The PDK used here is ASAP7 with modified .lib files: the timing, capacitance and power values were changed, while the .lef, .gds and wire RC files are unchanged. All results below are for the modified .lib, and differ from what the original PDK gives.

<file path="src/rtl/muldiv_unit.sv">
// Iterative 8051 MUL AB / DIV AB unit: 8 shift cycles, then ACC and B write-back
// over the SFR byte-write port, with OV/CY flags and a done pulse.
module muldiv_unit #(
    parameter logic [7:0] SFR_ACC_ADDR = 8'hE0,
    parameter logic [7:0] SFR_B_ADDR   = 8'hF0
) (
    input  logic       clock,
    input  logic       reset,
    input  logic       start,
    input  logic       op,
    input  logic [7:0] a_in,
    input  logic [7:0] b_in,
    output logic       busy,
    output logic       done,
    output logic       ov,
    output logic       cy,
    output logic [7:0] sfr_addr,
    output logic [7:0] sfr_data,
    output logic       sfr_write_en,
    output logic       sfr_write_bit_en
);

    // state | meaning
    // IDLE  | waiting for start
    // CALC  | 8 shift-add / restoring-divide iterations
    // WR_A  | ACC write-back
    // WR_B  | B write-back, done pulse, flags updated
    typedef enum logic [1:0] {IDLE, CALC, WR_A, WR_B} state_t;

    state_t      state, state_nxt;
    logic [3:0]  cnt, cnt_nxt;
    logic        op_q, op_nxt;
    logic [7:0]  opnd, opnd_nxt;
    logic [15:0] acc, acc_nxt;
    logic        busy_nxt, done_nxt, ov_nxt, cy_nxt, we_nxt;
    logic [7:0]  addr_nxt, data_nxt;

    logic [8:0]  mul_sum;
    logic [15:0] mul_step;
    logic [8:0]  div_sh;
    logic [8:0]  div_diff;
    logic [15:0] div_step;
    logic [15:0] calc_step;

    // acc holds {P_hi, multiplier/P_lo} for MUL and {R, Q/dividend} for DIV,
    // so both ops leave the ACC result in acc[7:0] and the B result in acc[15:8].
    always_comb begin
        mul_sum   = {1'b0, acc[15:8]} + (acc[0] ? {1'b0, opnd} : 9'd0);
        mul_step  = {mul_sum, acc[7:1]};
        div_sh    = acc[15:7];
        div_diff  = div_sh - {1'b0, opnd};
        div_step  = {(div_diff[8] ? div_sh[7:0] : div_diff[7:0]), acc[6:0], ~div_diff[8]};
        calc_step = op_q ? div_step : mul_step;
    end

    always_comb begin
        state_nxt = state;
        cnt_nxt   = cnt;
        op_nxt    = op_q;
        opnd_nxt  = opnd;
        acc_nxt   = acc;
        done_nxt  = 1'b0;
        ov_nxt    = ov;
        cy_nxt    = cy;
        we_nxt    = 1'b0;
        addr_nxt  = 8'h00;
        data_nxt  = 8'h00;
        case (state)
            IDLE: begin
                if (start) begin
                    op_nxt   = op;
                    cnt_nxt  = 4'd0;
                    ov_nxt   = 1'b0;
                    cy_nxt   = 1'b0;
                    opnd_nxt = op ? b_in : a_in;
                    acc_nxt  = {8'h00, (op ? a_in : b_in)};
                    if (op && (b_in == 8'h00)) begin
                        done_nxt = 1'b1;
                        ov_nxt   = 1'b1;
                    end else begin
                        state_nxt = CALC;
                    end
                end
            end
            CALC: begin
                acc_nxt = calc_step;
                cnt_nxt = cnt + 4'd1;
                if (cnt == 4'd7) begin
                    state_nxt = WR_A;
                    we_nxt    = 1'b1;
                    addr_nxt  = SFR_ACC_ADDR;
                    data_nxt  = calc_step[7:0];
                end
            end
            WR_A: begin
                state_nxt = WR_B;
                we_nxt    = 1'b1;
                addr_nxt  = SFR_B_ADDR;
                data_nxt  = acc[15:8];
                done_nxt  = 1'b1;
                ov_nxt    = op_q ? 1'b0 : (acc[15:8] != 8'h00);
                cy_nxt    = 1'b0;
            end
            WR_B: begin
                state_nxt = IDLE;
            end
            default: begin
                state_nxt = IDLE;
            end
        endcase
        busy_nxt = (state_nxt != IDLE);
    end

    always_ff @(posedge clock or posedge reset) begin
        if (reset) begin
            state        <= IDLE;
            cnt          <= 4'd0;
            op_q         <= 1'b0;
            opnd         <= 8'h00;
            acc          <= 16'h0000;
            busy         <= 1'b0;
            done         <= 1'b0;
            ov           <= 1'b0;
            cy           <= 1'b0;
            sfr_write_en <= 1'b0;
            sfr_addr     <= 8'h00;
            sfr_data     <= 8'h00;
        end else begin
            state        <= state_nxt;
            cnt          <= cnt_nxt;
            op_q         <= op_nxt;
            opnd         <= opnd_nxt;
            acc          <= acc_nxt;
            busy         <= busy_nxt;
            done         <= done_nxt;
            ov           <= ov_nxt;
            cy           <= cy_nxt;
            sfr_write_en <= we_nxt;
            sfr_addr     <= addr_nxt;
            sfr_data     <= data_nxt;
        end
    end

    assign sfr_write_bit_en = 1'b0;

endmodule

</file>
<file path="config.mk">
export PLATFORM = asap7
export DESIGN_NAME = muldiv_unit
export DESIGN_NICKNAME = d
export VERILOG_FILES = /design/src/rtl/muldiv_unit.sv
export SDC_FILE = /design/constraint.sdc
export NUM_CORES = 1
export LEC_CHECK = 0
export ABC_AREA = 1
export BC_NLDM_LIB_FILES = /design/modified/asap7sc7p5t_AO_RVT_FF_nldm_211120.lib /design/modified/asap7sc7p5t_INVBUF_RVT_FF_nldm_220122.lib /design/modified/asap7sc7p5t_OA_RVT_FF_nldm_211120.lib /design/modified/asap7sc7p5t_SIMPLE_RVT_FF_nldm_211120.lib /design/modified/asap7sc7p5t_SEQ_RVT_FF_nldm_220123.lib
export BUFFER_PORTS_ARGS = -buffer_cell BUFx2_ASAP7_75t_R
export CAP_MARGIN = 20
export CORE_MARGIN = 2
export CORE_UTILIZATION = 50
export CORNER = BC
export DETAILED_ROUTE_END_ITERATION = 10
export GPL_TIMING_DRIVEN = 0
export PLACE_DENSITY = 0.71
export SYNTH_ARGS = -nofsm -noshare
export SYNTH_HDL_FRONTEND = slang
export SYNTH_SLANG_ARGS = --single-unit
</file>
<file path="constraint.sdc">
# times in ps, capacitances in fF
create_clock -name clock -period 200 [get_ports clock]
set_clock_uncertainty 15 [all_clocks]
set_input_delay 0 -clock clock [delete_from_list [all_inputs] [get_ports clock]]
set_output_delay 0 -clock clock [all_outputs]
set_load 3 [all_outputs]
</file>
<file path="asap7_excerpts/config.mk">
# From asap7/config.mk (excerpt)
# The design's config.mk overrides what is set with ?=.
export DONT_USE_CELLS          = *x1p*_ASAP7* *xp*_ASAP7*
export DONT_USE_CELLS          += SDF* ICG*
export IO_PLACER_H             ?= M4
export IO_PLACER_V             ?= M5
export PLACE_DENSITY ?= 0.60
export MIN_ROUTING_LAYER       ?= M2
export MIN_CLK_ROUTING_LAYER   ?= M4
export MAX_ROUTING_LAYER       ?= M7
</file>
<file path="asap7_excerpts/tech.lef">
# From asap7/lef/asap7_tech_1x_201209.lef (excerpt)
LAYER M2
  TYPE ROUTING ;
  DIRECTION HORIZONTAL ;
  WIDTH 0.018 ;
  PITCH 0.045 0.036 ;
END M2
LAYER M3
  TYPE ROUTING ;
  DIRECTION VERTICAL ;
  PITCH 0.036 ;
  WIDTH 0.018 ;
END M3
LAYER M4
  TYPE ROUTING ;
  DIRECTION HORIZONTAL ;
  PITCH 0.048 ;
  WIDTH 0.024 ;
END M4
LAYER M5
  TYPE ROUTING ;
  DIRECTION VERTICAL ;
  PITCH 0.048 ;
  WIDTH 0.024 ;
END M5
LAYER M6
  TYPE ROUTING ;
  DIRECTION HORIZONTAL ;
  PITCH 0.064 ;
  WIDTH 0.032 ;
END M6
LAYER M7
  TYPE ROUTING ;
  DIRECTION VERTICAL ;
  PITCH 0.064 ;
  WIDTH 0.032 ;
  TYPE ROUTING ;
  DIRECTION VERTICAL ;
END M7
# From asap7/lef/asap7sc7p5t_28_R_1x_220121a.lef (excerpt)
SITE asap7sc7p5t
  CLASS CORE ;
  SIZE 0.054 BY 0.270 ;
END asap7sc7p5t
</file>
<file path="asap7_excerpts/setRC.tcl">
# From asap7/setRC.tcl (excerpt)
# kohm/um and fF/um, for estimates until the routed wires are extracted.
set_layer_rc -layer M2 -resistance 4.62311E-02 -capacitance 1.84542E-01
set_layer_rc -layer M3 -resistance 3.63251E-02 -capacitance 1.53955E-01
set_layer_rc -layer M4 -resistance 2.03083E-02 -capacitance 1.89434E-01
set_layer_rc -layer M5 -resistance 1.93005E-02 -capacitance 1.71593E-01
set_layer_rc -layer M6 -resistance 1.18619E-02 -capacitance 1.76146E-01
set_layer_rc -layer M7 -resistance 1.25311E-02 -capacitance 1.47030E-01
set_wire_rc -signal -resistance 3.23151E-02 -capacitance 1.73323E-01
set_wire_rc -clock -resistance 5.13971E-02 -capacitance 1.44549E-01
</file>
<file path="asap7_excerpts/modified/cells.lib">
/* Modified .lib (not the original ASAP7 values) */
/* An excerpt, not the whole library; the values are the modified ones that the flow read. It holds,
   for a selection of cell families, the type with the most total area after synthesis (run 1). Some
   cells of the worst setup path after layout (run 1) are included. Delay tables are given for some
   arcs of that path, cut to the rows and columns near its slews and loads. Where several tables fit
   an arc's edges, the slowest sets its delay; tables that set no delay on this path are left out.
   The other tables are samples, cut to their first index points. All files have the units and
   conditions of the first. Other cells, attributes and tables are omitted. */
/* /design/modified/asap7sc7p5t_AO_RVT_FF_nldm_211120.lib (modified) */
library (asap7sc7p5t_AO_RVT_FF_nldm_211120) {
  delay_model : table_lookup;
  capacitive_load_unit (1,ff);
  leakage_power_unit : "1pW";
  time_unit : "1ps";
  voltage_unit : "1V";
  nom_voltage : 0.77;
  lu_table_template (delay_template_7x7_x1) {
    variable_1 : input_net_transition;
    variable_2 : total_output_net_capacitance;
  }
  power_lut_template (power_template_7x7_x1) {
    variable_1 : input_transition_time;
    variable_2 : total_output_net_capacitance;
  }
  cell (AO21x1_ASAP7_75t_R) {
    area : 0.08748;
    leakage_power () {
      value : 77.0942;
    }
    pin (Y) {
      direction : output;
      function : "(A1 * A2) + (B)";
      internal_power () {
        related_pin : "B";
        when : "(!A1 * !A2)";
        rise_power (power_template_7x7_x1) {
          index_1 ("5, 10, 20");
          index_2 ("0.72, 1.44, 2.88");
          values ( \
            "0.113352, 0.118685, 0.12331", \
            "0.10791, 0.112298, 0.117084", \
            "0.104723, 0.1087, 0.113755" \
          );
        }
      }
    }
    pin (A1) {
      direction : input;
      capacitance : 0.713009;
    }
    pin (A2) {
      direction : input;
      capacitance : 0.729299;
    }
    pin (B) {
      direction : input;
      capacitance : 0.729632;
    }
  }
  cell (AOI21x1_ASAP7_75t_R) {
    area : 0.11664;
    pin (Y) {
      direction : output;
      function : "(!A1 * !B) + (!A2 * !B)";
      timing () {
        related_pin : "A1";
        timing_sense : negative_unate;
        timing_type : combinational;
        cell_fall (delay_template_7x7_x1) {
          index_1 ("5, 10, 20");
          index_2 ("1.44, 2.88, 5.76, 11.52");
          values ( \
            "4.14212, 5.68001, 8.73573, 14.8432", \
            "4.90179, 6.45307, 9.53258, 15.6052", \
            "6.18892, 8.02457, 11.1394, 17.2145" \
          );
        }
      }
    }
    pin (A1) {
      direction : input;
      capacitance : 1.42576;
    }
    pin (A2) {
      direction : input;
      capacitance : 1.25324;
    }
    pin (B) {
      direction : input;
      capacitance : 1.42786;
    }
  }
}
/* /design/modified/asap7sc7p5t_INVBUF_RVT_FF_nldm_220122.lib (modified) */
library (asap7sc7p5t_INVBUF_RVT_FF_nldm_211120) {
  lu_table_template (delay_template_7x7_x1) {
    variable_1 : input_net_transition;
    variable_2 : total_output_net_capacitance;
  }
  cell (BUFx2_ASAP7_75t_R) {
    area : 0.0729;
    leakage_power () {
      value : 106.984;
    }
    pin (Y) {
      direction : output;
      function : "A";
    }
    pin (A) {
      direction : input;
      capacitance : 0.536649;
    }
  }
  cell (BUFx3_ASAP7_75t_R) {
    area : 0.08748;
    pin (Y) {
      direction : output;
      function : "A";
      timing () {
        related_pin : "A";
        timing_sense : positive_unate;
        timing_type : combinational;
        cell_fall (delay_template_7x7_x1) {
          index_1 ("5, 10");
          index_2 ("2.88, 5.76, 11.52");
          values ( \
            "10.3393, 12.3766, 15.9748", \
            "11.5506, 13.5828, 17.1825" \
          );
        }
      }
    }
    pin (A) {
      direction : input;
      capacitance : 0.644967;
    }
  }
  cell (INVx1_ASAP7_75t_R) {
    area : 0.04374;
    leakage_power () {
      value : 46.6412;
    }
    pin (Y) {
      direction : output;
      function : "!A";
      timing () {
        related_pin : "A";
        timing_sense : negative_unate;
        timing_type : combinational;
        cell_rise (delay_template_7x7_x1) {
          index_1 ("5, 10, 20");
          index_2 ("1.44, 2.88");
          values ( \
            "5.40021, 8.31334", \
            "6.66703, 9.56703", \
            "8.7815, 12.2165" \
          );
        }
      }
    }
    pin (A) {
      direction : input;
      capacitance : 0.587996;
    }
  }
}
/* /design/modified/asap7sc7p5t_OA_RVT_FF_nldm_211120.lib (modified) */
library (asap7sc7p5t_OA_RVT_FF_nldm_211120) {
  lu_table_template (delay_template_7x7_x1) {
    variable_1 : input_net_transition;
    variable_2 : total_output_net_capacitance;
  }
  cell (OAI21x1_ASAP7_75t_R) {
    area : 0.11664;
    leakage_power () {
      value : 122.71;
    }
    pin (Y) {
      direction : output;
      function : "(!A1 * !A2) + (!B)";
    }
    pin (A1) {
      direction : input;
      capacitance : 1.04094;
    }
    pin (A2) {
      direction : input;
      capacitance : 0.906293;
    }
    pin (B) {
      direction : input;
      capacitance : 1.15827;
    }
  }
  cell (OAI22x1_ASAP7_75t_R) {
    area : 0.1458;
    pin (Y) {
      direction : output;
      function : "(!A1 * !A2) + (!B1 * !B2)";
      timing () {
        related_pin : "A1";
        timing_sense : negative_unate;
        timing_type : combinational;
        when : "(!A2 * B1 * !B2)";
        cell_rise (delay_template_7x7_x1) {
          index_1 ("5, 10");
          index_2 ("0.72, 1.44, 2.88");
          values ( \
            "4.96784, 6.29527, 8.85499", \
            "5.70148, 7.02502, 9.61611" \
          );
        }
      }
    }
    pin (A1) {
      direction : input;
      capacitance : 1.00602;
    }
    pin (A2) {
      direction : input;
      capacitance : 1.12156;
    }
    pin (B1) {
      direction : input;
      capacitance : 0.927688;
    }
    pin (B2) {
      direction : input;
      capacitance : 1.04938;
    }
  }
}
/* /design/modified/asap7sc7p5t_SIMPLE_RVT_FF_nldm_211120.lib (modified) */
library (asap7sc7p5t_SIMPLE_RVT_FF_nldm_250407) {
  lu_table_template (delay_template_7x7) {
    variable_1 : input_net_transition;
    variable_2 : total_output_net_capacitance;
  }
  power_lut_template (power_template_7x7) {
    variable_1 : input_transition_time;
    variable_2 : total_output_net_capacitance;
  }
  cell (AND2x2_ASAP7_75t_R) {
    area : 0.08748;
    cell_leakage_power : 104.184;
    leakage_power () {
      value : 104.184;
    }
    pin (Y) {
      direction : output;
      function : "(A * B)";
      timing () {
        related_pin : "A";
        timing_sense : positive_unate;
        timing_type : combinational;
        cell_rise (delay_template_7x7) {
          index_1 ("5, 10");
          index_2 ("1.44, 2.88, 5.76");
          values ( \
            "7.91629, 9.2718, 11.6101", \
            "8.44468, 9.79889, 12.1341" \
          );
        }
      }
    }
    pin (A) {
      direction : input;
      capacitance : 0.661667;
    }
    pin (B) {
      direction : input;
      capacitance : 0.675103;
    }
  }
  cell (FAx1_ASAP7_75t_R) {
    area : 0.20412;
    cell_leakage_power : 213.782;
    leakage_power () {
      value : 213.782;
    }
    pin (CON) {
      direction : output;
      function : "(!A * !B) + (!A * !CI) + (!B * !CI)";
      timing () {
        related_pin : "CI";
        timing_sense : negative_unate;
        timing_type : combinational;
        when : "(A * !B)";
        cell_fall (delay_template_7x7) {
          index_1 ("10, 20");
          index_2 ("1.44, 2.88, 5.76");
          values ( \
            "11.1618, 15.4656, 23.9481", \
            "13.3242, 17.6398, 26.1507" \
          );
        }
      }
    }
    pin (SN) {
      direction : output;
      function : "(A * B * !CI) + (A * !B * CI) + (!A * B * CI) + (!A * !B * !CI)";
    }
    pin (A) {
      direction : input;
      capacitance : 2.20674;
    }
    pin (B) {
      direction : input;
      capacitance : 2.42134;
    }
    pin (CI) {
      direction : input;
      capacitance : 1.78339;
    }
  }
  cell (NAND2x1_ASAP7_75t_R) {
    area : 0.08748;
    cell_leakage_power : 94.1994;
    leakage_power () {
      value : 94.1994;
    }
    pin (Y) {
      direction : output;
      function : "(!A) + (!B)";
      internal_power () {
        related_pin : "B";
        rise_power (power_template_7x7) {
          index_1 ("5, 10, 20");
          index_2 ("0.72, 1.44");
          values ( \
            "0.271942, 0.29732", \
            "0.248027, 0.270045", \
            "0.239572, 0.252744" \
          );
        }
      }
    }
    pin (A) {
      direction : input;
      capacitance : 1.08977;
    }
    pin (B) {
      direction : input;
      capacitance : 1.09136;
    }
  }
  cell (NAND2x2_ASAP7_75t_R) {
    area : 0.1458;
    pin (Y) {
      direction : output;
      function : "(!A) + (!B)";
      timing () {
        related_pin : "B";
        timing_sense : negative_unate;
        timing_type : combinational;
        cell_fall (delay_template_7x7) {
          index_1 ("10, 20");
          index_2 ("1.44, 2.88, 5.76, 11.52, 23.04");
          values ( \
            "3.23176, 4.17575, 5.72409, 8.72707, 14.6927", \
            "3.90857, 5.15498, 7.13189, 10.2909, 16.2709" \
          );
        }
      }
    }
    pin (A) {
      direction : input;
      capacitance : 2.12008;
    }
    pin (B) {
      direction : input;
      capacitance : 2.24398;
    }
  }
  cell (NOR2x1_ASAP7_75t_R) {
    area : 0.08748;
    cell_leakage_power : 53.6713;
    leakage_power () {
      value : 53.6713;
    }
    pin (Y) {
      direction : output;
      function : "(!A * !B)";
      timing () {
        related_pin : "A";
        timing_sense : negative_unate;
        timing_type : combinational;
        cell_rise (delay_template_7x7) {
          index_1 ("5, 10, 20");
          index_2 ("0.72, 1.44, 2.88");
          values ( \
            "3.84408, 4.91434, 7.00762", \
            "4.53456, 5.63898, 7.74273", \
            "5.42412, 6.74089, 9.0785" \
          );
        }
      }
    }
    pin (A) {
      direction : input;
      capacitance : 1.25286;
    }
    pin (B) {
      direction : input;
      capacitance : 1.26982;
    }
  }
  cell (OR5x1_ASAP7_75t_R) {
    area : 0.11664;
    cell_leakage_power : 62.9219;
    leakage_power () {
      value : 62.9219;
    }
    pin (Y) {
      direction : output;
      function : "(A) + (B) + (C) + (D) + (E)";
      timing () {
        related_pin : "A";
        timing_sense : positive_unate;
        timing_type : combinational;
        cell_rise (delay_template_7x7) {
          index_1 ("5, 10");
          index_2 ("0.72, 1.44");
          values ( \
            "7.38708, 8.7069", \
            "8.32314, 9.64278" \
          );
        }
      }
    }
    pin (A) {
      direction : input;
      capacitance : 0.516279;
    }
    pin (B) {
      direction : input;
      capacitance : 0.475455;
    }
    pin (C) {
      direction : input;
      capacitance : 0.473631;
    }
    pin (D) {
      direction : input;
      capacitance : 0.474001;
    }
    pin (E) {
      direction : input;
      capacitance : 0.511101;
    }
  }
  cell (TIEHIx1_ASAP7_75t_R) {
    area : 0.04374;
    cell_leakage_power : 0.804307;
    leakage_power () {
      value : 0.804307;
    }
    pin (H) {
      direction : output;
      function : "1";
    }
  }
  cell (XOR2x2_ASAP7_75t_R) {
    area : 0.16038;
    cell_leakage_power : 149.834;
    leakage_power () {
      value : 149.834;
    }
    pin (Y) {
      direction : output;
      function : "(A * !B) + (!A * B)";
      timing () {
        related_pin : "A";
        timing_sense : non_unate;
        timing_type : combinational;
        cell_rise (delay_template_7x7) {
          index_1 ("5, 10, 20");
          index_2 ("1.44, 2.88, 5.76");
          values ( \
            "12.6743, 14.0928, 16.5074", \
            "13.4794, 14.9001, 17.3143", \
            "14.8795, 16.3015, 18.7172" \
          );
        }
      }
    }
    pin (A) {
      direction : input;
      capacitance : 0.846452;
    }
    pin (B) {
      direction : input;
      capacitance : 0.919479;
    }
  }
}
/* /design/modified/asap7sc7p5t_SEQ_RVT_FF_nldm_220123.lib (modified) */
library (asap7sc7p5t_SEQ_RVT_FF_nldm_220123) {
  lu_table_template (delay_template_7x7) {
    variable_1 : input_net_transition;
    variable_2 : total_output_net_capacitance;
  }
  power_lut_template (passive_power_template_7x1) {
    variable_1 : input_transition_time;
  }
  cell (DFFASRHQNx1_ASAP7_75t_R) {
    area : 0.37908;
    leakage_power () {
      value : 179.231;
    }
    pin (QN) {
      direction : output;
      function : "IQN";
      timing () {
        related_pin : "CLK";
        timing_sense : non_unate;
        timing_type : rising_edge;
        cell_fall (delay_template_7x7) {
          index_1 ("20, 40");
          index_2 ("0.72, 1.44, 2.88");
          values ( \
            "21.2455, 23.2824, 26.5715", \
            "23.4036, 25.4388, 28.7231" \
          );
        }
      }
    }
    pin (CLK) {
      direction : input;
      capacitance : 0.467931;
      internal_power () {
        when : "(!D * !RESETN * !SETN * !QN)";
        rise_power (passive_power_template_7x1) {
          index_1 ("5, 10");
          values ( \
            "0.304395, 0.299991" \
          );
        }
      }
    }
    pin (D) {
      direction : input;
      capacitance : 0.579789;
    }
    pin (RESETN) {
      direction : input;
      capacitance : 0.746705;
    }
    pin (SETN) {
      direction : input;
      capacitance : 1.08295;
    }
    ff (IQN,IQNN) {
      clear : "!SETN";
      clocked_on : "CLK";
      next_state : "!D";
      preset : "!RESETN";
    }
  }
}
</file>
# results with the modified .lib
; Word level (Yosys, flattened, before mapping)
; Index checks and enable logic that the tools add are counted.
[classes]
addsub = 3
mul = 0
n_div = 0
n_lt_le_gt_ge = 0
n_eq_ne = 5
shift = 0
muxes = 27
bitwise_logic = 1
reduce_logical = 10
[ops]
columns = operator, count
row1 = $mux 8, 6
row2 = $mux 16, 2
row3 = $pmux 16 s2, 1
row4 = $pmux 8 s2, 2
row5 = $add 8x8->9, 1
row6 = $sub 9x8->9, 1
row7 = $logic_not 8->1, 1
row8 = $pmux 1 s2, 4
row9 = $pmux 2 s4, 1
row10 = $pmux 4 s2, 1
row11 = $reduce_bool 8->1, 1
row12 = $mux 1, 6
row13 = $mux 2, 3
row14 = $reduce_and 2->1, 3
row15 = $reduce_bool 2->1, 3
row16 = $add 4x1->4 const B, 1
row17 = $eq 2x2->1 const B, 2
row18 = $eq 4x3->1 const B, 1
row19 = $mux 4, 1
row20 = $eq 2x1->1 const B, 1
row21 = $logic_not 2->1, 1
row22 = $ne 2x2->1 const B, 1
row23 = $logic_and 1x1->1, 1
row24 = $not 1->1, 1
[totals]
ff_bits = 52
latch_bits = 0
ram_bits = 0
rom_bits = 0
in_bits = 20
out_inout_bits = 22
elab_cells = 58
n_memories = 0

; Depth between registers and ports, before layout
; Gate-level depths: netlist (run 1).
[depth]
word_depth = 6
ltp_mapped = 15
depth_no_buf = 14

; Least setup slack after synthesis (run 1)
; Ideal clock, no wire load.
[synth_timing]
path_kind = register to register
start = reg opnd[0]
end = reg acc[10]
setup_ps = 7.6
arrival_time_ps = 121.4
required_time_ps = 177.4
slack_ps = 56.0
stages_incl_launch_ff = 15
path_buffers = 1
synth_period_minus_slack_ps = 144.0
path_cell_list = DFFASRHQNx1 BUFx3 INVx1 NAND2x1 INVx1 FAx1 NAND2x1 AOI21x1 NAND2x2 NAND2x2 NAND2x1 NAND2x2 AND3x1 NOR2x1 OAI21x1
[synth_between]
elab_chain_cells = 4
elab_cells_between_ends = 6
classes_between = add/sub (2) / mux (4)
[synth_lines]
columns = element, line_no
row1 = from (decl), 33  ; logic [7:0] opnd, opnd_nxt;
row2 = from (signal assigned), 132  ; opnd <= opnd_nxt;
row3 = $sub 9x8->9 / $mux 8 (equally long branches), "51, 48"
row4 = $mux 8 / $add 8x8->9 (equally long branches), "52, 48"
row5 = $mux 16 *, 53  ; calc_step = op_q ? div_step : mul_step;
row6 = $pmux 16 s2 *, 68  ; case (state)
row7 = to (signal assigned), 133  ; acc <= acc_nxt;
row8 = to (decl), 34  ; logic [15:0] acc, acc_nxt;
; Mark *: on every way between the ends. The rest lies on a longest branch, timed or not.
; A chain may end at the register's enable or synchronous reset.

; Worst setup path in the final report (run 1)
[layout_timing]
start = reg opnd[0]
end = reg acc[0]
[layout_between]
elab_chain_cells = 4
[layout_lines]
columns = element, line_no
row1 = $sub 9x8->9, 51  ; div_diff = div_sh - {1'b0, opnd};
row2 = $not 1->1, 52  ; div_step = {(div_diff[8] ? div_sh[7:0] : div_diff[7:0]), acc[6:0], ~div_diff[8]};
row3 = $mux 16, 53
row4 = $pmux 16 s2, 68
; Every way passes these cells.

; Cells and area after synthesis (run 1), for the excerpt's cell types
[synth_cell_usage]
columns = lib_cell, count, area_um2
row1 = DFFASRHQNx1, 43, 16.300
row2 = NAND2x1, 54, 4.724
row3 = AO21x1, 52, 4.549
row4 = NOR2x1, 38, 3.324
row5 = AOI21x1, 28, 3.266
row6 = OAI21x1, 24, 2.799
row7 = INVx1, 52, 2.274
row8 = XOR2x2, 10, 1.604
row9 = AND2x2, 15, 1.312
row10 = BUFx2, 18, 1.312
row11 = NAND2x2, 6, 0.875
row12 = BUFx3, 8, 0.700
row13 = OAI22x1, 2, 0.292
row14 = OR5x1, 2, 0.233
row15 = FAx1, 1, 0.204
row16 = TIEHIx1, 1, 0.044
row17 = types not in the excerpt (19), 83, 9.812
row18 = total, 437, 53.625

; Worst setup path after layout (run 1), arc by arc
; Loads are pin plus wire capacitance. Wire resistance can move a delay away from a plain table lookup.
[layout_launch]
path_kind = register to register
launch_clk_at_ps = 28.8
[layout_path_arcs]
columns = lib_cell, arc, edge_in_out, input_wire_delay_ps, input_transition_ps, fanout, load_cap_fF, arc_delay_ps, out_arrival_ps
row1 = DFFASRHQNx1, CLK -> QN, rise -> fall, 0.0, 20.6, 1, 0.71, 21.3, 50.0
row2 = BUFx3, A -> Y, fall -> fall, 0.1, 7.3, 5, 7.57, 13.6, 63.7
row3 = INVx1, A -> Y, fall -> rise, 0.8, 12.8, 2, 1.89, 8.2, 72.7
row4 = NAND2x1, B -> Y, rise -> fall, 0.1, 11.1, 2, 1.83, 4.6, 77.3
row5 = INVx1, A -> Y, fall -> rise, 0.1, 6.7, 1, 1.84, 6.6, 84.1
row6 = FAx1, CI -> CON, rise -> fall, 0.1, 10.1, 2, 1.73, 12.0, 96.2
row7 = NAND2x1, A -> Y, fall -> rise, 0.1, 20.4, 2, 2.46, 8.9, 105.2
row8 = AOI21x1, A1 -> Y, rise -> fall, 0.3, 11.3, 3, 4.23, 7.9, 113.5
row9 = NAND2x2, B -> Y, fall -> rise, 0.4, 12.9, 3, 5.40, 7.2, 121.1
row10 = NAND2x2, B -> Y, rise -> fall, 0.4, 11.1, 2, 3.46, 4.5, 126.0
row11 = NAND2x2, B -> Y, fall -> rise, 0.2, 6.5, 3, 4.59, 5.6, 131.9
row12 = NAND2x2, B -> Y, rise -> fall, 0.3, 12.9, 9, 10.94, 8.6, 140.8
row13 = NAND2x1, B -> Y, fall -> rise, 0.8, 15.5, 2, 1.97, 6.6, 148.2
row14 = AOI21x1, A2 -> Y, rise -> fall, 0.2, 10.9, 1, 1.09, 4.1, 152.5
row15 = OAI22x1, A1 -> Y, fall -> rise, 0.1, 5.6, 1, 0.67, 5.0, 157.5
row16 = BUFx2, A -> Y, rise -> rise, 0.1, 14.3, 1, 0.65, 10.7, 168.3
[layout_capture]
arrival_time_ps = 168.4
required_time_ps = 208.1
slack_ps = 39.7

# results with the modified .lib
==> impl_metrics.yaml, run 1 <==
status:
  outcome: "complete, no violations"
placed_design:
  port_buffers: 35
  placed_cells: 594
  gp_congestion: 0.598
  dpl_cell_area_sq_um: 60.7
  dp_slack_ps: 47.9
  dp_hpwl_um: 938
power_and_ir_drop:
  p_total_mw: 3.29
  powerDensity_mw_per_mm2: 49100
  peakVddDrop_mv: 14.7
  leakagePower_nw: 41.9
sta:
  setup_violations: 0
  drv_slew: 0
  worstMarginPinSlew_ps: 102
  slew_headroom_pct: 68.0
  hold_viol: 0
  rsz0062_at_grt: "no"
  fin_crit_ps: 160
  fmax_mhz: 6240
  hold_ws_ps: 1.02
  fin_ws_ps: 39.7
  finalCritPeriodShare_pct: 80.1
  fin_tns_setup_ps: 0
worst_setup_path:
  path_common_cell: "NAND2x2"
  crit_path_start: "opnd[0]"
  r2r_start: "opnd[0]"
  cp.buffers_inverters: 4
  worstPathCellList: "BUFx3 > INVx1 > NAND2x1 > INVx1 > FAx1 > NAND2x1 > AOI21x1 > NAND2x2 > NAND2x2 > NAND2x2 > NAND2x2 > NAND2x1 > AOI21x1 > OAI22x1 > BUFx2"
  crit_type: "flop to flop"
  start_kind: "flop"
  slowest_stage: "DFFASRHQNx1"
  r2r_slack_ps: 40
  max_stage_delay_ps: 21
  critical_path_arrival_ps: 168
  end_kind: "flop"
  worst-endpoint-required_ps: 208
  crit_fanout: 9
  cpLargestDelayFamily: "simple AND/OR/NAND/NOR gates"
drt:
  wire_per_inst_um: 1.86
  wl_m4_um: 120
  vias: 4275
  routed_wl_um: 1260
  viasPerCell: 6.30
  drt-m2-wl_um: 469
  ant_nets: 0
  drc: 0
  wl_m3_um: 631
  drt_pass1_iterations: 4
  drt_iter0_markers: 83
synthesis:
  ys_seq_area_share_pct: 30.4
  ys_ff_latch: 43
  netlist_instances: 437
  synth_flop_cell: "DFFASRHQNx1"
  syn_area_sq_um: 53.6
  async_flop_share_pct: 100
  synth_cell_types: 35
  yosys_warnings: 1
  avgSynthCellArea_sq_um: 0.123
layout:
  nets: 625
  layout.cells.non_filler: 679
  diodes: 0
  areaGrowthSynthToFinish_pct: 25.1
  drive_gt1_share_pct: 37.5
  fillers: 575
  final_core_util_pct: 65.5
  post-route-cell-area_sq_um: 67.1
die:
  placementRows: 37
  die-area_sq_um: 206
  io_pins: 42
  die_h_um: 14.4
  start_util_pct: 52.3
  die_x_um: 14.4
  core_sq_um: 102
clock_tree:
  clk_pin_slew_ps: 23
  cts_tree: "built"
  cts_resized: 0
  cts-root-buf: "BUFx2"
  cts-buffers-inserted: 5
  htree_levels: 2
  cts.sinks: 43
  cts_max_path_buffers: 2
  clock_latency_ps: 31
global_routing:
  grt_pass1_vias: 3970
  grt_max_degree: 23
  grt.overflow.total: 0
  grtUsageTotal_pct: 7.38
  grt_pass1_wl_um: 2000
run:
  drv_cap: 0
hold_path:
  worst_hold_path_type: "input pin to asynchronous set/reset pin"
-- cell usage after synthesis (9+ instances only) --
cell type / count / area (sq um)
AND2x2: 15 / 1.31
AO21x1: 52 / 4.55
AO32x1: 9 / 1.05
AOI21x1: 28 / 3.27
BUFx2: 18 / 1.31
DFFASRHQNx1: 43 / 16.3
INVx1: 52 / 2.27
NAND2x1: 54 / 4.72
NOR2x1: 38 / 3.32
OA21x2: 25 / 2.55
OAI21x1: 24 / 2.80
XOR2x2: 10 / 1.60
-- flip-flops by register name (all words and copies together) (netlist names) --
name	count
acc	16
opnd	8
sfr_data	8
cnt	4
state	2
busy	1
done	1
op_q	1
ov	1
sfr_addr	1
-- final timing paths --
kind,endpoint,cells after the start
min in group clock,acc[7],8
max in group asynchronous,opnd[4],5
hold reg to reg,cnt[0],1
setup reg to reg,acc[0],15
hold / removal,ov,4
setup / recovery,acc[0],15
-- area by class of cell --
class | instances | area [sq um] | area share (%)
Buffer | 32 | 3.09 | 4.61
Tie cell | 49 | 2.14 | 3.19
Sequential cell | 43 | 16.3 | 24.3
Clock buffer | 6 | 0.598 | 0.891
Timing Repair Buffer | 113 | 8.49 | 12.6
Multi-Input combinational cell | 299 | 31.3 | 46.7
Inverter | 61 | 2.81 | 4.19
Tap cell | 74 | 2.16 | 3.22
Clock inverter | 2 | 0.175 | 0.261
-- cell usage in the layout, fill, tap and decap left out, drive strengths merged --
master | Yosys | layout
OR4 | 2 | 2
AND2 | 15 | 15
NAND3 | 5 | 5
AO21 | 52 | 52
NAND2 | 60 | 60
AND3 | 7 | 7
OR2 | 1 | 1
OA211 | 1 | 1
AOI22 | 3 | 3
NOR3 | 2 | 2
INV | 61 | 63
NOR2 | 40 | 40
XNOR2 | 9 | 9
OR5 | 2 | 2
AO32 | 9 | 9
XOR2 | 11 | 11
AOI21 | 28 | 28
BUF | 32 | 151
OAI22 | 2 | 2
TIEHI | 1 | 43
OAI21 | 24 | 24
FA | 1 | 1
TIELO | 1 | 6
DFFASRHQN | 43 | 43
OA21 | 25 | 25
-- where the power goes --
group	leakage [nW]	internal, mW	switching, mW
registers	4.47	0.432	0.119
logic	36.7	1.10	1.46
clock network	0.735	0.0764	0.109
-- logic make-up after synthesis --
| group | synth area share (%) |
|---|---|
| buffers and inverters | 11.0 |
| adder cells (fa/ha/maj) | 0.381 |
| other | 0.163 |
| XOR/XNOR | 6.12 |
| AND/OR/NAND/NOR | 23.8 |
| AO/OA/AOI/OAI | 28.1 |
| flip-flops | 30.4 |
-- worst min-delay path: stages --
cell and delay [ps]:
BUFx2 8, BUFx2 9, BUFx2 9, INVx1 37
-- timing repair --
action / in CTS / in global routing
setup buffers: 0 / 0
endpoints found under the hold margin: 49 / 0
hold buffers: 77 / 0
-- routing by layer --
metal,global-route usage [%],part of all wire [%]
M5,1.85,3.2
M2,16.0,37
M6,0,0
M3,15.7,50
M7,0,0
M4,2.09,9.5
No activity file was read; power rests on OpenSTA's default activity.
==> run 2: changes to the inputs <==
==> constraint.sdc (replaced) <==
# times in ps, capacitances in fF
create_clock -name clock -period 150 [get_ports clock]
set_clock_uncertainty 15 [all_clocks]
set_input_delay 0 -clock clock [delete_from_list [all_inputs] [get_ports clock]]
set_output_delay 0 -clock clock [all_outputs]
set_load 3 [all_outputs]
# results with the modified .lib
==> run 2 against run 1 <==
  * Clock power is 34% higher
  * Sequential share of layout area down 0.18 points
  * Final cell count is 0.59% higher
  * Clock-buffer cell count stayed put
  * Worst hold slack gained 0.26 ps
==> impl_metrics.yaml, run 2 (same netlist as run 1, synthesis figures left out) <==
die:
  placementRows: 37
  die_h_um: 14.4
  core_sq_um: 102
  die-area_sq_um: 206
  start_util_pct: 52.3
  die_x_um: 14.4
  io_pins: 42
drt:
  ant_nets: 0
  routed_wl_um: 1280
  viasPerCell: 6.38
  drt_pass1_iterations: 4
  vias: 4360
  drt_iter0_markers: 94
  wire_per_inst_um: 1.88
  drc: 0
worst_setup_path:
  crit_path_end: "acc[4]"
  crit_type: "flop to flop"
  ff2ff_path_depth: 9
  crit_fanout: 9
  slowest_stage: "DFFASRHQNx1"
  r2r_slack_ps: 3
  path_common_cell: "OA21x2"
  end_kind: "flop"
  worstPathCellList: "INVx2 > NOR2x1 > INVx2 > OA21x2 > BUFx2 > OA21x2 > BUFx2 > OA21x2 > AO21x1"
  r2r_start: "state[1]"
  critical_path_arrival_ps: 156
  crit_path_start: "state[1]"
  start_kind: "flop"
  max_stage_delay_ps: 30
  r2r-end: "acc[4]"
  worst-endpoint-required_ps: 158
layout:
  final_core_util_pct: 65.9
  drive_gt1_share_pct: 38.3
  largest_reg_flops: 16
  final_cell_mix: "BUFx2, NAND2x1, AO21x1"
  nets: 629
  fillers: 572
  final_common_cell: "BUFx2"
  diodes: 0
  largest-register: "acc"
  areaGrowthSynthToFinish_pct: 26.0
  top_regs: "acc x16, opnd x8, sfr_data x8"
global_routing:
  grt_pass1_wl_um: 2020
  grt.overflow.total: 0
  grt_pass1_vias: 3994
  grtUsageTotal_pct: 7.46
  grt_max_degree: 23
clock_tree:
  cts-root-buf: "BUFx2"
  cts_max_path_buffers: 2
  cts-buffers-inserted: 5
  clk_pin_slew_ps: 23
  cts.sinks: 43
  cts_tree: "built"
  htree_levels: 2
  clock_latency_ps: 31
run:
  drv_cap: 0
status:
  outcome: "complete, no violations"
power_and_ir_drop:
  p_total_mw: 4.44
  peakVddDrop_mv: 19.6
  leakagePower_nw: 42.5
  powerDensity_mw_per_mm2: 65700
placed_design:
  dp_hpwl_um: 938
  dp_slack_ps: -2.08
  gp_congestion: 0.598
  port_buffers: 35
sta:
  setup_violations: 0
  worstMarginPinSlew_ps: 102
  finalCritPeriodShare_pct: 98.2
  hold_viol: 0
  fmax_mhz: 6790
  fin_ws_ps: 2.70
  slew_headroom_pct: 68.0
  fin_crit_ps: 147
  drv_slew: 0
hold_path:
  worst_hold_path_type: "input pin to asynchronous set/reset pin"
## run 2: report_power, final
group / total, mW / internal [mW] / switching [mW]
Combinational: 3.46 / 1.49 / 1.97
Clock: 0.248 / 0.102 / 0.146
Sequential: 0.736 / 0.576 / 0.161
## run 2: area by class of cell
type	instances	area, sq um	area share (%)
timing repair buffer	116	8.75	12.9
multi-input combinational	300	31.5	46.6
inverter	61	2.84	4.21
clock inverter	2	0.175	0.259
buffer	32	3.15	4.66
tie	49	2.14	3.17
sequential	43	16.3	24.1
clock buffer	6	0.598	0.884
tap	74	2.16	3.19
## run 2: layer usage
layer,global-route usage [%],wire length (um),up-vias
M4,2.07,128,43
M6,0,0,0
M5,1.64,36,0
M7,0,0,-
M1,-,-,1693
M3,16.1,647,276
M2,16.2,469,2348
## run 2: what timing repair did
action | in CTS | in global routing
endpoints found under the setup margin | 5 | 7
setup buffers | 1 | 2
pin swaps | 4 | 3
gates cloned | 1 | 0
resized for setup | 3 | 2
endpoints found under the hold margin | 49 | 0
hold buffers | 77 | 0
## run 2: worst min-delay path by stage
| stage | end | depth (start not counted) |
|---|---|---|
| CTS | acc[7] | 8 |
| global route | opnd[3] | 7 |
| floorplan | acc[0] | 3 |
| global placement | opnd[0] | 3 |
| detailed placement | opnd[0] | 3 |
| finish | ov | 4 |
## run 2: critical path: cells and delay by family, from the launching register on
kind / cells / cell delay [ps]
AOI/OAI and AO/OA: 4 / 37
buffers and inverters: 4 / 43
DFF: 1 / 30
and+or+nand+nor: 1 / 12
## run 2: stage by stage
step / hold WS (ps) / instance area [sq um] / setup TNS, ps / cells
finish: 1.27 / 67.6 / 0 / 683
global route: 1.61 / 67.6 / -0.297 / 683
CTS: 0.742 / 67.3 / 0 / 681
detailed placement: 2.78 / 60.7 / -4.39 / 594
global placement: 2.31 / 60.4 / -0.828 / 593
floorplan: -8.04 / 55.7 / 0 / 484
==> run 3: changes to the inputs <==
--- a/config.mk
+++ b/config.mk
@@ -14,7 +14,7 @@
 export CORNER = BC
 export DETAILED_ROUTE_END_ITERATION = 10
 export GPL_TIMING_DRIVEN = 0
-export PLACE_DENSITY = 0.71
+export PLACE_DENSITY = 0.74
 export SYNTH_ARGS = -nofsm -noshare
 export SYNTH_HDL_FRONTEND = slang
 export SYNTH_SLANG_ARGS = --single-unit
==> constraint.sdc (replaced) <==
# times in ps, capacitances in fF
create_clock -name clock -period 126 [get_ports clock]
set_clock_uncertainty 15 [all_clocks]
set_input_delay 0 -clock clock [delete_from_list [all_inputs] [get_ports clock]]
set_output_delay 0 -clock clock [all_outputs]
set_load 3 [all_outputs]
# results with the modified .lib
==> run 3 against run 2 <==
  * The flow now finishes with violations (negative setup slack)
  * Worst hold slack improved by 0.60 ps
  * Maximum frequency grew 6.8%
  * Non-clock buffer count grew 4
  * Clock-buffer cell count unchanged
  * Flip-flop and latch count is the same
  * Cell area is 1.2% higher
  * Critical path depth is 2 higher
  * Critical path type unchanged
  * Critical endpoint is now acc[12]
==> impl_metrics.yaml, run 3 (same netlist as run 1, synthesis figures left out) <==
layout:
  largest-register: "acc"
  final_common_cell: "BUFx2"
  top_regs: "acc x16, opnd x8, sfr_data x8"
  largest_reg_flops: 16
  nets: 633
  final_cell_mix: "BUFx2, AO21x1, NAND2x1"
  areaGrowthSynthToFinish_pct: 27.5
  layout.cells.non_filler: 687
  diodes: 0
  final_core_util_pct: 66.7
  drive_gt1_share_pct: 39.5
clock_tree:
  htree_levels: 2
  cts-buffers-inserted: 5
  cts_max_path_buffers: 2
  clk_pin_slew_ps: 23
  cts-root-buf: "BUFx2"
  cts_tree: "built"
  clock_latency_ps: 31
  cts.sinks: 43
power_and_ir_drop:
  pwr-share-clk_pct: 5.5
  switching_share_pct: 50.8
  peakVddDrop_mv: 25.7
  leakagePower_nw: 43.7
  combPwrFrac_pct: 78.2
  p_int_mw: 2.65
  p_sw_mw: 2.74
  pwr-share-seq_pct: 16.3
  powerDensity_mw_per_mm2: 78800
sta:
  hold_viol: 0
  fin_ws_ps: -12.0
  rsz0062_at_grt: "yes"
  worstMarginPinSlew_ps: 49.6
  setup_violations: 10
  hold_ws_ps: 1.87
  fin_tns_setup_ps: -95.9
  drv_slew: 0
  finalCritPeriodShare_pct: 109
  fmax_mhz: 7250
  fin_crit_ps: 138
  slew_headroom_pct: 84.5
worst_setup_path:
  crit_type: "flop to flop"
  end_kind: "flop"
  critical_path_arrival_ps: 145
  crit_fanout: 5
  start_kind: "flop"
  worst-endpoint-required_ps: 133
  ff2ff_path_depth: 11
run:
  drv_cap: 0
global_routing:
  grt_pass1_wl_um: 1980
  m3_usage_pct: 15.7
  m4_usage_pct: 2.09
  busiest_layer: "M2"
  grt_max_degree: 27
  grt.overflow.total: 0
  grt_pass1_vias: 3933
  grtUsageTotal_pct: 7.33
  grt_use_m2_pct: 16.0
drt:
  drt_iter0_markers: 103
  viasPerCell: 6.31
  vias: 4336
  routed_wl_um: 1250
  drc: 0
  drt_pass1_iterations: 4
  ant_nets: 0
  wire_per_inst_um: 1.82
placed_design:
  gp_congestion: 0.611
  placed_cells: 594
  port_buffers: 35
  dp_hpwl_um: 925
die:
  die_x_um: 14.4
  die_h_um: 14.4
  start_util_pct: 52.3
  placementRows: 37
  io_pins: 42
  core_sq_um: 102
  die-area_sq_um: 206
status:
  violations: "negative setup slack"
  outcome: "complete, but fails checks"
hold_path:
  worst_hold_path_type: "input pin to flop"
  hold_path_depth: 8
[run 3: changes by cell type in the layout (fill, tap and decap cells not counted), sizes merged]
| cell | before | now |
|---|---|---|
| BUF | 154 | 158 |
[run 3: cell type report]
type	count	area (sq um)
buffer	31	3.09
clock buffer	6	0.598
clock inverter	2	0.175
fill	552	34.1
inverter	61	2.96
multi-input combinational	300	31.7
sequential	43	16.3
tap	74	2.16
tie	49	2.14
timing repair buffer	121	9.30
[run 3: timing repair]
| action | CTS | global route |
|---|---|---|
| gates cloned | 1 | 0 |
| pin swaps | 12 | 11 |
| hold buffers | 72 | 1 |
| hold endpoints to repair | 46 | 1 |
| endpoints found under the setup margin | 19 | 16 |
| resized for setup | 7 | 6 |
| setup buffers | 7 | 5 |
[run 3: critical path, cell delays in order, from the launching register on]
cell and delay [ps]:
DFFASRHQNx1 33, FAx1 20, NAND2x1 6, AOI21x1 8, NAND2x2 5, NAND2x2 7, NAND2x2 6, NAND2x2 8
NAND2x1 4, AOI21x1 5, OAI21x1 5, NAND2x1 4
[run 3: final timing paths]
| path | startpoint | to | slack [ps] |
|---|---|---|---|
| min in group asynchronous | reset | opnd[2] | 5 |
| min reg2reg | cnt[0] | cnt[0] | 10 |
| max | acc[8] | acc[12] | -12 |
| max reg2reg | acc[8] | acc[12] | -12 |
| min | a_in[7] | acc[7] | 2 |
| max in group asynchronous | reset | opnd[0] | 54 |
[run 3: metrics by stage]
step	total power, mW	area (sq um)	worst slack (ps)
floorplan	4.36	55.8	-13.9
finish	5.39	68.4	-12.0
CTS	5.32	67.9	-10.7
global placement	4.71	60.6	-20.9
global route	5.58	68.4	-15.9
detailed placement	4.75	60.9	-21.1
[run 3: power groups by stage]
stage	Combinational (mW)	Clock, mW	Sequential (mW)
after global placement	3.82	0	0.888
after detailed placement	3.86	0	0.891
after global routing	4.38	0.317	0.889
final	4.22	0.296	0.877
after CTS	4.15	0.300	0.871
after floorplan	3.49	0	0.869
[run 3: layer usage]
metal / part of all wire, % / routed length, um
M2: 36 / 454
M5: 2.2 / 28
M3: 51 / 642
M4: 9.8 / 122
M7: 0 / 0
M6: 0 / 0
